[src/rtl/instr_sequencer.sv]
// Multicycle instruction sequencer: walks each instruction through fetch/decode/
// execute/memory/write-back, handshakes with I/D memory, traps and counts retires.
module instr_sequencer #(
  parameter int unsigned TIMEOUT = 16
) (
  input  logic        clk,
  input  logic        rst_n,
  input  logic        Run,
  input  logic [6:0]  OpCode,
  input  logic        IMemReady,
  input  logic        DMemReady,
  output logic        IMemReq,
  output logic        IRWr,
  output logic        DMemReq,
  output logic        DMemWr,
  output logic        RUWrEn,
  output logic        PCWr,
  output logic        Trap,
  output logic [2:0]  State,
  output logic [31:0] InstRet
);

  localparam int unsigned CW = $clog2(TIMEOUT + 1);
  localparam logic [CW-1:0] WLAST = CW'(TIMEOUT - 1);

  localparam logic [6:0] OP_R      = 7'b0110011;
  localparam logic [6:0] OP_I      = 7'b0010011;
  localparam logic [6:0] OP_LOAD   = 7'b0000011;
  localparam logic [6:0] OP_STORE  = 7'b0100011;
  localparam logic [6:0] OP_BRANCH = 7'b1100011;
  localparam logic [6:0] OP_JAL    = 7'b1101111;
  localparam logic [6:0] OP_JALR   = 7'b1100111;
  localparam logic [6:0] OP_LUI    = 7'b0110111;
  localparam logic [6:0] OP_AUIPC  = 7'b0010111;

  typedef enum logic [2:0] {
    IDLE   = 3'd0,
    FETCH  = 3'd1,
    DECODE = 3'd2,
    EXEC   = 3'd3,
    MEM    = 3'd4,
    WB     = 3'd5,
    TRAP   = 3'd6
  } state_t;

  state_t        state, nxt;
  logic [CW-1:0] wcnt;
  logic          retire;
  logic          legal;
  logic          is_load, is_store;

  assign is_load  = (OpCode == OP_LOAD);
  assign is_store = (OpCode == OP_STORE);

  always_comb begin
    legal = 1'b0;
    case (OpCode)
      OP_R, OP_I, OP_LOAD, OP_STORE, OP_BRANCH,
      OP_JAL, OP_JALR, OP_LUI, OP_AUIPC: legal = 1'b1;
      default:                           legal = 1'b0;
    endcase
  end

  always_comb begin
    nxt     = state;
    IMemReq = 1'b0;
    IRWr    = 1'b0;
    DMemReq = 1'b0;
    DMemWr  = 1'b0;
    RUWrEn  = 1'b0;
    PCWr    = 1'b0;
    retire  = 1'b0;
    case (state)
      IDLE:   if (Run) nxt = FETCH;
      FETCH: begin
        IMemReq = 1'b1;
        // ready on the deadline cycle wins over the timeout
        if (IMemReady) begin
          IRWr = 1'b1;
          nxt  = DECODE;
        end else if (wcnt == WLAST) begin
          nxt = TRAP;
        end
      end
      DECODE: nxt = legal ? EXEC : TRAP;
      EXEC: begin
        if (is_load || is_store) begin
          nxt = MEM;
        end else if (OpCode == OP_BRANCH) begin
          PCWr   = 1'b1;
          retire = 1'b1;
        end else begin
          nxt = WB;
        end
      end
      MEM: begin
        DMemReq = 1'b1;
        DMemWr  = is_store;
        if (DMemReady) begin
          if (is_store) begin
            PCWr   = 1'b1;
            retire = 1'b1;
          end else begin
            nxt = WB;
          end
        end else if (wcnt == WLAST) begin
          nxt = TRAP;
        end
      end
      WB: begin
        RUWrEn = 1'b1;
        PCWr   = 1'b1;
        retire = 1'b1;
      end
      TRAP:    nxt = TRAP;
      default: nxt = IDLE;
    endcase
    if (retire) nxt = Run ? FETCH : IDLE;
  end

  // Every entry into FETCH/MEM is a state change, so clearing on change
  // restarts the wait budget for each new request.
  always_ff @(posedge clk or negedge rst_n) begin
    if (!rst_n) begin
      state   <= IDLE;
      wcnt    <= '0;
      InstRet <= '0;
    end else begin
      state <= nxt;
      if (state != nxt)
        wcnt <= '0;
      else if ((state == FETCH && !IMemReady) || (state == MEM && !DMemReady))
        wcnt <= wcnt + CW'(1);
      if (retire)
        InstRet <= InstRet + 32'd1;
    end
  end

  assign Trap  = (state == TRAP);
  assign State = state;

endmodule

[config.mk]
export PLATFORM = ihp-sg13g2
export DESIGN_NAME = instr_sequencer
export DESIGN_NICKNAME = d
export VERILOG_FILES = /design/src/rtl/instr_sequencer.sv
export SDC_FILE = /design/constraint.sdc
export NUM_CORES = 1
export LEC_CHECK = 0
export BUFFER_PORTS_ARGS = -buffer_cell sg13g2_buf_2
export CORE_MARGIN = 25
export CORE_UTILIZATION = 49
export DETAILED_ROUTE_END_ITERATION = 10
export PLACE_DENSITY = 0.78
export SLEW_MARGIN = 20
export SYNTH_ARGS = -nofsm -noshare
export SYNTH_HDL_FRONTEND = slang
export SYNTH_SLANG_ARGS = --single-unit
[constraint.sdc]
create_clock -name clk -period 1.29 [get_ports clk]
set_clock_uncertainty 0.1 [all_clocks]
set_input_delay 0.0645 -clock clk [delete_from_list [all_inputs] [get_ports clk]]
set_output_delay 0.0645 -clock clk [all_outputs]
set_load 0.01 [all_outputs]
======== Word-level counts from Yosys, hierarchy flattened ========
Cells that the tools add are included.
operators by class
  add/subtract/negate cells ............... 2
  equality and inequality tests ........... 17
  reductions and logical operators ........ 9
  mux-type cells .......................... 25
operators with widths
  kind                                                                   count
  32-bit by 1-bit adder with 32-bit output, second input constant        1
  3-bit 2-to-1 mux                                                       9
  7-bit by 6-bit equality test with 1-bit output, second input constant  3
  7-bit equality test, second input constant                             3
  3-bit case mux with 7 select lines                                     1
  7-bit by 5-bit equality test with 1-bit output, second input constant  2
  1-bit 2-to-1 mux                                                       12
  5-bit 2-to-1 mux                                                       2
  3-bit equality test, second input constant                             3
  9-bit OR reduction                                                     1
  7-bit by 2-bit equality test with 1-bit output, second input constant  1
  3-bit by 2-bit equality test with 1-bit output, second input constant  2
  5-bit by 1-bit adder with 5-bit output, second input constant          1
  5-bit by 4-bit equality test with 1-bit output, second input constant  1
  3-bit by 1-bit equality test with 1-bit output, second input constant  1
  3-bit zero test                                                        1
  3-bit != test                                                          1
  1-bit case mux with 3 select lines                                     1
  1-bit logical AND                                                      2
  1-bit zero test                                                        2
  1-bit logical OR                                                       2
  2-bit nonzero test                                                     1
word-level totals
  register bits ........................... 40
  input bits .............................. 12

======== Logic depth before layout (Yosys ltp) ========
Gate-level depths: netlist of the first run.
  depth after elaboration ................. 8
  gate-level depth with buffers ........... 10

======== Worst setup path before layout of the first run ========
OpenSTA, ideal clock, no wires.
  kind .................................... reg-to-reg
  start point ............................. register InstRet[5]
  end point ............................... register InstRet[28]
  stages on the path, launching flop included .. 8
  arrival time ............................ 1153 ps
  buffers on the path ..................... 1
  required time ........................... 1066 ps
  slack ................................... -87 ps
  cells stage by stage .................... dfrbpq_1 > and4_2 > nand4_1 > nor3_2 > and3_1 > buf_8 > nand4_1 > xnor2_1
on the way
  word-level cells in the longest chain between the ends .. 1
RTL lines
  item                                      RTL line  source
  from (decl)                               20        output logic [31:0] InstRet
  from (signal assigned)                    135       InstRet <= InstRet + 32'd1;
  32-bit by 1-bit adder with 32-bit output  135
No other way between the ends.
A chain may end at the register's enable or synchronous reset.

======== Worst setup path in the final report of the first run ========
  start point ............................. register state[1] (netlist: State[1])
  end point ............................... register wcnt[3]
on the way
  word-level cells in the longest chain between the ends .. 6
  elaborated cells on any way between the ends .. 23
  those cells by class .................... eq/ne: 7; mux: 11; reduce/logical: 5
RTL lines
  item                                                    RTL line    source
  from (decl)                                             46          state_t state, nxt;
  from (signal assigned)                                  129         state <= nxt;
  3-bit 2-to-1 mux, on equally long branches              n/a
  3-bit 2-to-1 mux, on equally long branches              99, 78, 87
  3-bit case mux with 7 select lines                      73          case (state)
  3-bit 2-to-1 mux                                        118         if (retire) nxt = Run ? FETCH : IDLE;
  3-bit != test                                           130         if (state != nxt)
  5-bit 2-to-1 mux or 2-bit nonzero test (tied branches)  n/a
  to (signal assigned)                                    133         wcnt <= wcnt + CW'(1);
  to (decl)                                               47          logic [CW-1:0] wcnt;
Parallel ways exist; a longest one is shown, timed or not.

==> metrics.yaml, run 1 <==
sta:
  period_needed_ps: 1320
  rsz0062_at_grt: "yes"
  max_slew.worst_pin.slew_ps: 267
  slew-limit-headroom: 0.893
  max_clock_freq_mhz: 757
  setup_ws_ps: -31.2
  setup_tns_ps: -152
  drv_fanout: 0
  finalHoldViolCount: 0
  setup_viol: 7
  slew_viol_final: 0
  post-route-period-util: 1.02
cts:
  tritoncts: "done"
  clk_latency_ps: 230
  h-tree-depth: 3
  cts-root-buf: "buf_4"
  cts.clk_slew.worst_paths_ps: 40
  cts_buffers: 9
  clock_path_buffers: 2
  cts.sinks: 40
drt:
  drc_errors: 0
  finalWirelength_um: 8760
  wire_per_inst_um: 23.8
  firstDrtPassIters: 4
  drtIter0Drc: 166
  viasPerCell: 5.65
  vias: 2080
  ant_nets: 0
setup_path:
  cp_data_required_time_ps: 1290
  cp_slowest_stage_delay_ps: 310
  endpoint: "wcnt[3]"
  cp.arrival_ps: 1320
  critPathLaunchType: "register"
  crit_buf_inv: 1
  critical_path_depth: 6
  cp_max_fo: 8
  cpLargestDelayFamily: "simple AND/OR/NAND/NOR gates"
  criticalPathCategory: "register to register"
  r2r_end: "wcnt[3]"
  cp_slowest_cell: "or4_1"
  worst-r2r-setup-slack_ps: -30
  end_kind: "register"
  worstSetupStartpoint: "State[1]"
  rr_worst_depth: 6
  reg2reg_from: "State[1]"
  crit_chain: "buf_8 -> nand2b_1 -> nor4_1 -> a221oi_1 -> or4_1 -> nor2_2"
global_routing:
  grt_max_degree: 9
  track_usage: 0.0592
  grt_first_pass_wirelength_um: 13200
  grt_pass1_vias: 2094
  antenna_found_initial: 0
  grt_overflow_total: 0
worst_hold_path:
  hold_class: "input pin to register"
  min_path_cells: 5
synthesis:
  synth-seq-area-share: 0.498
  ys_seq_elements: 40
  syn_nets: 239
  ys_warn_count: 1
  synth_area_leader_cell: "dfrbpq_1"
  postSynthCellCount: 227
  synth.area.top_cells: "dfrbpq_1 (50%), xnor2_1 (8.5%), xor2_1 (4.8%), nand2_1 (3.7%), nor2_1 (3.3%)"
  yosys.area.top_type_share: 0.498
  syn_avg_cell_area_um2: 17.3
  synth_cell_type_count: 33
  syn_area_mm2: 0.00394
place:
  io_buffer_count: 53
  placed_area_mm2: 0.00487
  routabilityCongestion: 0.497
  post-dp-hpwl_um: 6710
floorplan:
  core_mm2: 0.00772
  die_w_um: 140
  boundaryPins: 54
  dieHeight_um: 140
  initial_core_util: 0.510
  dieArea_mm2: 0.0195
  tap_cells: 0
  row_count: 23
power:
  ir_drop_v: 0.00701
  leakage_uw: 0.185
  power.density_mw_per_mm2: 689
  p_total_uw: 3690
cells_and_area:
  fillers: 351
  fin_area_mm2: 0.00536
  areaGrowthSynthToFinish_pct: 36.1
  drive_gt1_frac: 0.310
  multi_input_area_mm2: 0.00195
  num_antenna_cells: 0
  seq_area_mm2: 0.00197
  final_nets: 376
run_status:
  violations: "negative setup slack"
  outcome: "complete, but fails checks"
run:
  maxCapViolations: 0
## metrics by stage
step / worst slack [ps] / std cells / utilization / hold slack [ps]
2_1_floorplan: 1.17 / 227 / - / 61.5
6_report: -31.2 / 368 / 0.694 / 127
3_5_place_dp: -43.7 / 337 / 0.631 / 172
5_1_grt: -120 / 368 / 0.694 / 163
3_3_place_gp: -6.63 / 337 / 0.631 / 168
4_1_cts: -23.5 / 360 / 0.668 / 108
## worst register-to-register path: stages, from the launching register on
cell	delay [ps]
dfrbpq_2	210
buf_8	90
nand2b_1	130
nor4_1	170
a221oi_1	110
or4_1	310
nor2_2	70
## cell type report
cell class / count / area share
clock buffer: 15 / 0.0325
inverter: 9 / 0.0102
multi-input combinational: 171 / 0.364
sequential: 40 / 0.368
timing repair buffer: 133 / 0.225
## what timing repair did
action	4_1_cts	5_1_grt
setup buffers	5	8
endpoints found under the hold margin	7	0
setup endpoints to repair	16	30
pin swaps	10	10
resized for setup	8	24
hold buffers	3	0
## cells in the final DEF (no fill, tap or decap), types with 4 or more instances in the layout
master,Yosys,layout
nor4_2,1,4
and2_1,6,5
buf_1,2,68
nor3_2,2,4
or4_1,4,4
and3_1,4,4
nor3_1,6,4
nand2_1,20,18
nand2b_1,12,10
nor2_1,18,9
xor2_1,13,13
nand3_1,8,8
inv_1,8,8
o21ai_1,9,9
nor2b_1,6,5
xnor2_1,23,23
dfrbpq_2,0,7
nor2_2,1,10
buf_4,2,12
dfrbpq_1,40,33
nand4_1,11,11
nor4_1,7,4
buf_8,1,5
buf_2,2,60
a21oi_1,6,4
## synthesized netlist by cell type
master and n:
nand2b_1 12, or4_1 4, nor3_1 6, nand4_1 11, buf_1 2, a22oi_1 2, nand2_1 20, inv_1 8
nor2_1 18, nor2b_1 6, buf_2 2, dfrbpq_1 40, buf_8 1, and4_2 3, a21oi_1 6, buf_4 2
nand3b_1 1, or3_1 2, xor2_1 13, and2_1 6, inv_4 1, a21o_1 1, o21ai_1 9, nor3_2 2
nor4_2 1, a221oi_1 3, xnor2_1 23, nand3_1 8, and3_1 4, or2_1 1, nor4_1 7, nor2_2 1
and4_1 1
## report_power, final
group | switching [uW] | internal [uW] | total [uW]
Combinational | 591 | 578 | 1170
Sequential | 76.3 | 1860 | 1940
Clock | 279 | 308 | 587
## sequential cells by signal (all words and copies together), names as in the netlist
register	cells
InstRet	32
State	3
wcnt	5
## kinds of logic after synthesis
kind of cell / synth area share
AOI/OAI and AO/OA: 0.0544
xor gates and xnor gates: 0.133
buffers and inverters: 0.0355
DFF: 0.498
and+or+nand+nor: 0.280
## how the worst min path moves through the flow
stage | startpoint | slack, ps | end
after floorplan | rst_n | 60 | InstRet[0]
after detailed placement | Run | 170 | State[0]
final | OpCode[6] | 130 | State[2]
after global placement | InstRet[31] | 170 | InstRet[31]
after CTS | OpCode[6] | 110 | State[2]
after global routing | OpCode[6] | 160 | State[2]
## metal layers
layer,routed length [um],GRT usage,vias up
Metal5,0,0,-
Metal4,385,0.00304,0
Metal3,3490,0.0880,54
Metal2,4880,0.154,930
Metal1,-,-,1096
No activity file was read; power rests on OpenSTA's default activity.
==> inputs of run 2 (changes only) <==
--- a/config.mk
+++ b/config.mk
@@ -10,2 +10,3 @@
 export CORE_UTILIZATION = 49
+export CTS_CLUSTER_DIAMETER = 60
 export DETAILED_ROUTE_END_ITERATION = 10
==> constraint.sdc (replaced) <==
create_clock -name clk -period 1.29 [get_ports clk]
set_clock_uncertainty 0.1 [all_clocks]
set_input_delay 0.129 -clock clk [delete_from_list [all_inputs] [get_ports clk]]
set_output_delay 0.129 -clock clk [all_outputs]
set_load 0.01 [all_outputs]
==> metrics.yaml, run 2 (same netlist as run 1, synthesis figures left out) <==
run_status:
  outcome: "complete, but fails checks"  # unchanged
  violations: "negative setup slack"  # unchanged
sta:
  drv_fanout: 0  # unchanged
  max_slew.worst_pin.slew_ps: 272  # was 267 ps
  rsz0062_at_grt: "yes"  # unchanged
  finalHoldViolCount: 0  # unchanged
  max_clock_freq_mhz: 724  # was 757 MHz
  slew_viol_final: 0  # unchanged
  post-route-period-util: 1.07  # was 1.02
  setup_viol: 26  # was 7
  setup_tns_ps: -1010  # was -152 ps
  period_needed_ps: 1380  # was 1320 ps
  setup_ws_ps: -91.7  # was -31.2 ps
  slew-limit-headroom: 0.891  # was 0.893
cells_and_area:
  post-route-util: 0.698  # was 0.694
  layout_common_cells: "buf_1 (73), buf_2 (56), dfrbpq_1 (33)"  # was buf_1 (68), buf_2 (60), dfrbpq_1 (33)
  areaGrowthSynthToFinish_pct: 36.8  # was 36.1%
  fin_area_mm2: 0.00539  # was 0.00536 mm2
  final_nets: 376  # unchanged
  regMostFlops: "InstRet"  # unchanged
  largest_reg_flops: 32  # unchanged
  drive_gt1_frac: 0.306  # was 0.310
  seq_area_mm2: 0.00197  # unchanged
  final_common_cell: "buf_1"  # unchanged
  fillers: 373  # was 351
  multi_input_area_mm2: 0.00196  # was 0.00195 mm2
  final_cell_count_no_fill: 369  # was 368
  num_antenna_cells: 0  # unchanged
power:
  ir_drop_v: 0.00655  # was 0.00701 V
  power.density_mw_per_mm2: 686  # was 689 mW/mm2
  leakage_uw: 0.181  # was 0.185 uW
place:
  routabilityCongestion: 0.497  # unchanged
  placed_area_mm2: 0.00491  # was 0.00487 mm2
  post-dp-hpwl_um: 6470  # was 6710 um
  dp_cells: 339  # was 337
  io_buffer_count: 53  # unchanged
drt:
  wire_per_inst_um: 23.2  # was 23.8 um
  firstDrtPassIters: 4  # unchanged
  ant_nets: 0  # unchanged
  finalWirelength_um: 8540  # was 8760 um
  drtIter0Drc: 142  # was 166
  drc_errors: 0  # unchanged
  vias: 2069  # was 2,080
  viasPerCell: 5.61  # was 5.65
floorplan:
  row_count: 23  # unchanged
  core_mm2: 0.00772  # unchanged
  boundaryPins: 54  # unchanged
  dieHeight_um: 140  # unchanged
  tap_cells: 0  # unchanged
  initial_core_util: 0.510  # unchanged
  dieArea_mm2: 0.0195  # unchanged
  die_w_um: 140  # unchanged
cts:
  clk_latency_ps: 220  # was 230 ps
  cts.clk_slew.worst_paths_ps: 40  # about the same
  h-tree-depth: 3  # unchanged
  clock_path_buffers: 2  # unchanged
  cts_buffers: 9  # unchanged
  tritoncts: "done"  # unchanged
  cts.sinks: 40  # unchanged
  cts-root-buf: "buf_4"  # unchanged
run:
  maxCapViolations: 0  # unchanged
worst_hold_path:
  hold_class: "input pin to async pin"  # was input pin to register
setup_path:
  criticalPathCategory: "register to register"  # unchanged
  critPathLaunchType: "register"  # unchanged
  cp_max_fo: 8  # unchanged
  cp.arrival_ps: 1380  # was 1320 ps
  end_kind: "register"  # unchanged
  cp_data_required_time_ps: 1290  # about the same
global_routing:
  grt_first_pass_wirelength_um: 12800  # was 13,200 um
  antenna_found_initial: 0  # unchanged
  grt_pass1_vias: 2112  # was 2,094
  track_usage: 0.0575  # was 0.0592
  grt_max_degree: 9  # unchanged
  grt_overflow_total: 0  # unchanged
run 2: stage by stage:
step	hold WS (ps)	total power, uW	worst slack (ps)
floorplan	126	2490	1.17
global placement	166	2940	-52.3
detailed placement	172	2950	-61.4
CTS	26.0	3570	-25.4
global route	21.0	3880	-168
finish	38.9	3700	-91.7
run 2: per-layer routing:
metal,up-vias,GRT usage,wire (um)
Metal3,58,0.0821,3280
Metal4,2,0,231
Metal5,-,0,1
Metal1,1096,-,-
Metal2,913,0.157,5030
run 2: power by group:
group,switching [uW],internal (uW)
Combinational,585,577
Clock,277,316
Sequential,78.3,1860
run 2: critical path: stages (launching register included):
cell and delay [ps]:
dfrbpq_2 210, nor2b_2 130, a22oi_1 100, nor2_1 110, nor2_2 80, inv_4 50, and2_2 120, buf_8 90
nand4_1 150, xnor2_1 130
run 2: final timing paths:
check	endpoint	start	slack, ps	depth (start not counted)
setup reg to reg	InstRet[7]	State[2]	-90	9
hold / removal	InstRet[12]	rst_n	40	1
setup / recovery	InstRet[7]	State[2]	-90	9
max in group asynchronous	State[2]	rst_n	740	2
min in group clk	State[1]	IMemReady	80	3
hold reg to reg	InstRet[31]	InstRet[31]	180	1
run 2: repair_timing:
action,in CTS,in global routing
setup buffers,5,8
setup endpoints to repair,22,33
pin swaps,7,19
hold endpoints to repair,1,0
hold buffers,1,0
gates resized for setup,13,20
run 2: layout make-up:
class,count,area share
timing repair buffer,133,0.227
inverter,9,0.0101
clock buffer,16,0.0337
multi-input combinational,171,0.363
sequential,40,0.366
==> inputs of run 3 (changes only) <==
PLACE_DENSITY = 0.77   (was 0.78)
==> metrics.yaml, run 3 (same netlist as run 1, synthesis figures left out) <==
sta:
  rsz0062_at_grt: "yes"  # unchanged
  drv_fanout: 0  # unchanged
  setup_ws_ps: -41.1  # was -91.7 ps
  setup_viol: 7  # was 26
  slew_viol_final: 0  # unchanged
  period_needed_ps: 1330  # was 1380 ps
  post-route-period-util: 1.03  # was 1.07
  max_slew.worst_pin.slew_ps: 241  # was 272 ps
  max_clock_freq_mhz: 751  # was 724 MHz
  slew-limit-headroom: 0.904  # was 0.891
  hold_ws_ps: 44.1  # was 38.9 ps
  finalHoldViolCount: 0  # unchanged
global_routing:
  antenna_found_initial: 0  # unchanged
  grt_pass1_vias: 2114  # was 2,112
  grt_max_degree: 9  # unchanged
  grt_overflow_total: 0  # unchanged
  grt_first_pass_wirelength_um: 13500  # was 12,800 um
  track_usage: 0.0612  # was 0.0575
drt:
  vias: 2130  # was 2,069
  viasPerCell: 5.62  # was 5.61
  drc_errors: 0  # unchanged
  drtIter0Drc: 230  # was 142
  finalWirelength_um: 8830  # was 8540 um
  ant_nets: 0  # unchanged
  firstDrtPassIters: 4  # unchanged
  wire_per_inst_um: 23.3  # was 23.2 um
cts:
  tritoncts: "done"  # unchanged
  cts.sinks: 40  # unchanged
  cts-root-buf: "buf_4"  # unchanged
  cts_buffers: 9  # unchanged
  clock_path_buffers: 2  # unchanged
  h-tree-depth: 3  # unchanged
  clk_latency_ps: 230  # was 220 ps
  cts.clk_slew.worst_paths_ps: 40  # about the same
run:
  maxCapViolations: 0  # unchanged
run_status:
  outcome: "complete, but fails checks"  # unchanged
  violations: "negative setup slack"  # unchanged
floorplan:
  tap_cells: 0  # unchanged
  core_mm2: 0.00772  # unchanged
  row_count: 23  # unchanged
  initial_core_util: 0.510  # unchanged
  dieHeight_um: 140  # unchanged
  boundaryPins: 54  # unchanged
  dieArea_mm2: 0.0195  # unchanged
  die_w_um: 140  # unchanged
setup_path:
  criticalPathCategory: "register to register"  # unchanged
  critPathLaunchType: "register"  # unchanged
  crit_chain: "nor2b_2 -> a22oi_1 -> nor2_2 -> nor2_2 -> inv_4 -> buf_8 -> nand4_1 -> buf_4 -> nor3_2 -> xor2_1"  # was nor2b_2 -> a22oi_1 -> nor2_1 -> nor2_2 -> inv_4 -> and2_2 -> buf_8 -> nand4_1 -> xnor2_1
  cp_slowest_cell: "dfrbpq_2"  # unchanged
  cp_slowest_stage_delay_ps: 200  # was 210 ps
  cp.arrival_ps: 1330  # was 1380 ps
  end_kind: "register"  # unchanged
  cp_common_cell: "nor2_2"
  cp_data_required_time_ps: 1290  # about the same
  cp_max_fo: 6  # was 8
cells_and_area:
  regMostFlops: "InstRet"  # unchanged
  final_common_cell: "buf_1"  # unchanged
  fin_area_mm2: 0.00545  # was 0.00539 mm2
  drive_gt1_frac: 0.319  # was 0.306
  post-route-util: 0.706  # was 0.698
  layout_common_cells: "buf_1 (76), buf_2 (65), dfrbpq_1 (33)"  # was buf_1 (73), buf_2 (56), dfrbpq_1 (33)
  largest_reg_flops: 32  # unchanged
  areaGrowthSynthToFinish_pct: 38.4  # was 36.8%
  num_antenna_cells: 0  # unchanged
  final_nets: 386  # was 376
place:
  routabilityCongestion: 0.515  # was 0.497
  post-place-ws_ps: -126  # was -61.4 ps
  post-dp-hpwl_um: 6690  # was 6470 um
  placed_area_mm2: 0.00495  # was 0.00491 mm2
  io_buffer_count: 53  # unchanged
power:
  ir_drop_v: 0.00430  # was 0.00655 V
  power.density_mw_per_mm2: 680  # was 686 mW/mm2
  leakage_uw: 0.180  # was 0.181 uW
  p_total_uw: 3700  # about the same
worst_hold_path:
  hold_class: "input pin to async pin"  # unchanged
==> run 3: path summary, 6_finish.rpt <==
check / start / endpoint / slack, ps / depth (start not counted)
max: State[2] / InstRet[31] / -40 / 10
min: rst_n / InstRet[22] / 40 / 1
max reg2reg: State[2] / InstRet[31] / -40 / 10
min reg2reg: InstRet[31] / InstRet[31] / 190 / 1
max in group asynchronous: rst_n / InstRet[7] / 660 / 3
min in group clk: IMemReady / State[1] / 60 / 3
==> run 3: metrics by stage <==
stage	cells	TNS, ps
2_1_floorplan	227	0
3_3_place_gp	345	-565
3_5_place_dp	345	-1540
4_1_cts	370	-92.0
5_1_grt	379	-2260
6_report	379	-133
==> run 3: area by class of cell <==
cell class,count,area [um2]
Inverter,9,54.4
Sequential cell,40,1970
Timing Repair Buffer,143,1280
Fill cell,357,2270
Multi-Input combinational cell,171,1960
Clock buffer,16,181
==> run 3: power breakdown <==
part           switching, uW  internal (uW)  total, uW
registers               76.4           1860       1940
clock network            285            316        601
logic                    583            584       1170
total                    944           2760       3700
==> run 3: repair_timing <==
item / in CTS / in global routing
setup buffers: 8 / 9
endpoints found under the hold margin: 1 / 0
resized for setup: 11 / 27
setup endpoints to repair: 23 / 34
hold buffers: 1 / 0
gates cloned: 0 / 0
pin swaps: 5 / 18
==> run 3: worst max-delay path: cells and delay by family (launching register included) <==
kind                      cells  cell delay [ps]
buffers and inverters         3              240
and+or+nand+nor               5              450
DFF                           1              200
xor gates and xnor gates      1              110
AOI/OAI and AO/OA             1              100
==> run 3: routing by layer <==
layer,vias up,wire length [um],part of all wire,track usage
Metal5,-,0,0,0
Metal4,0,291,0.033,0
Metal3,67,3440,0.39,0.0882
Metal2,943,5100,0.58,0.166
Metal1,1120,-,-,-
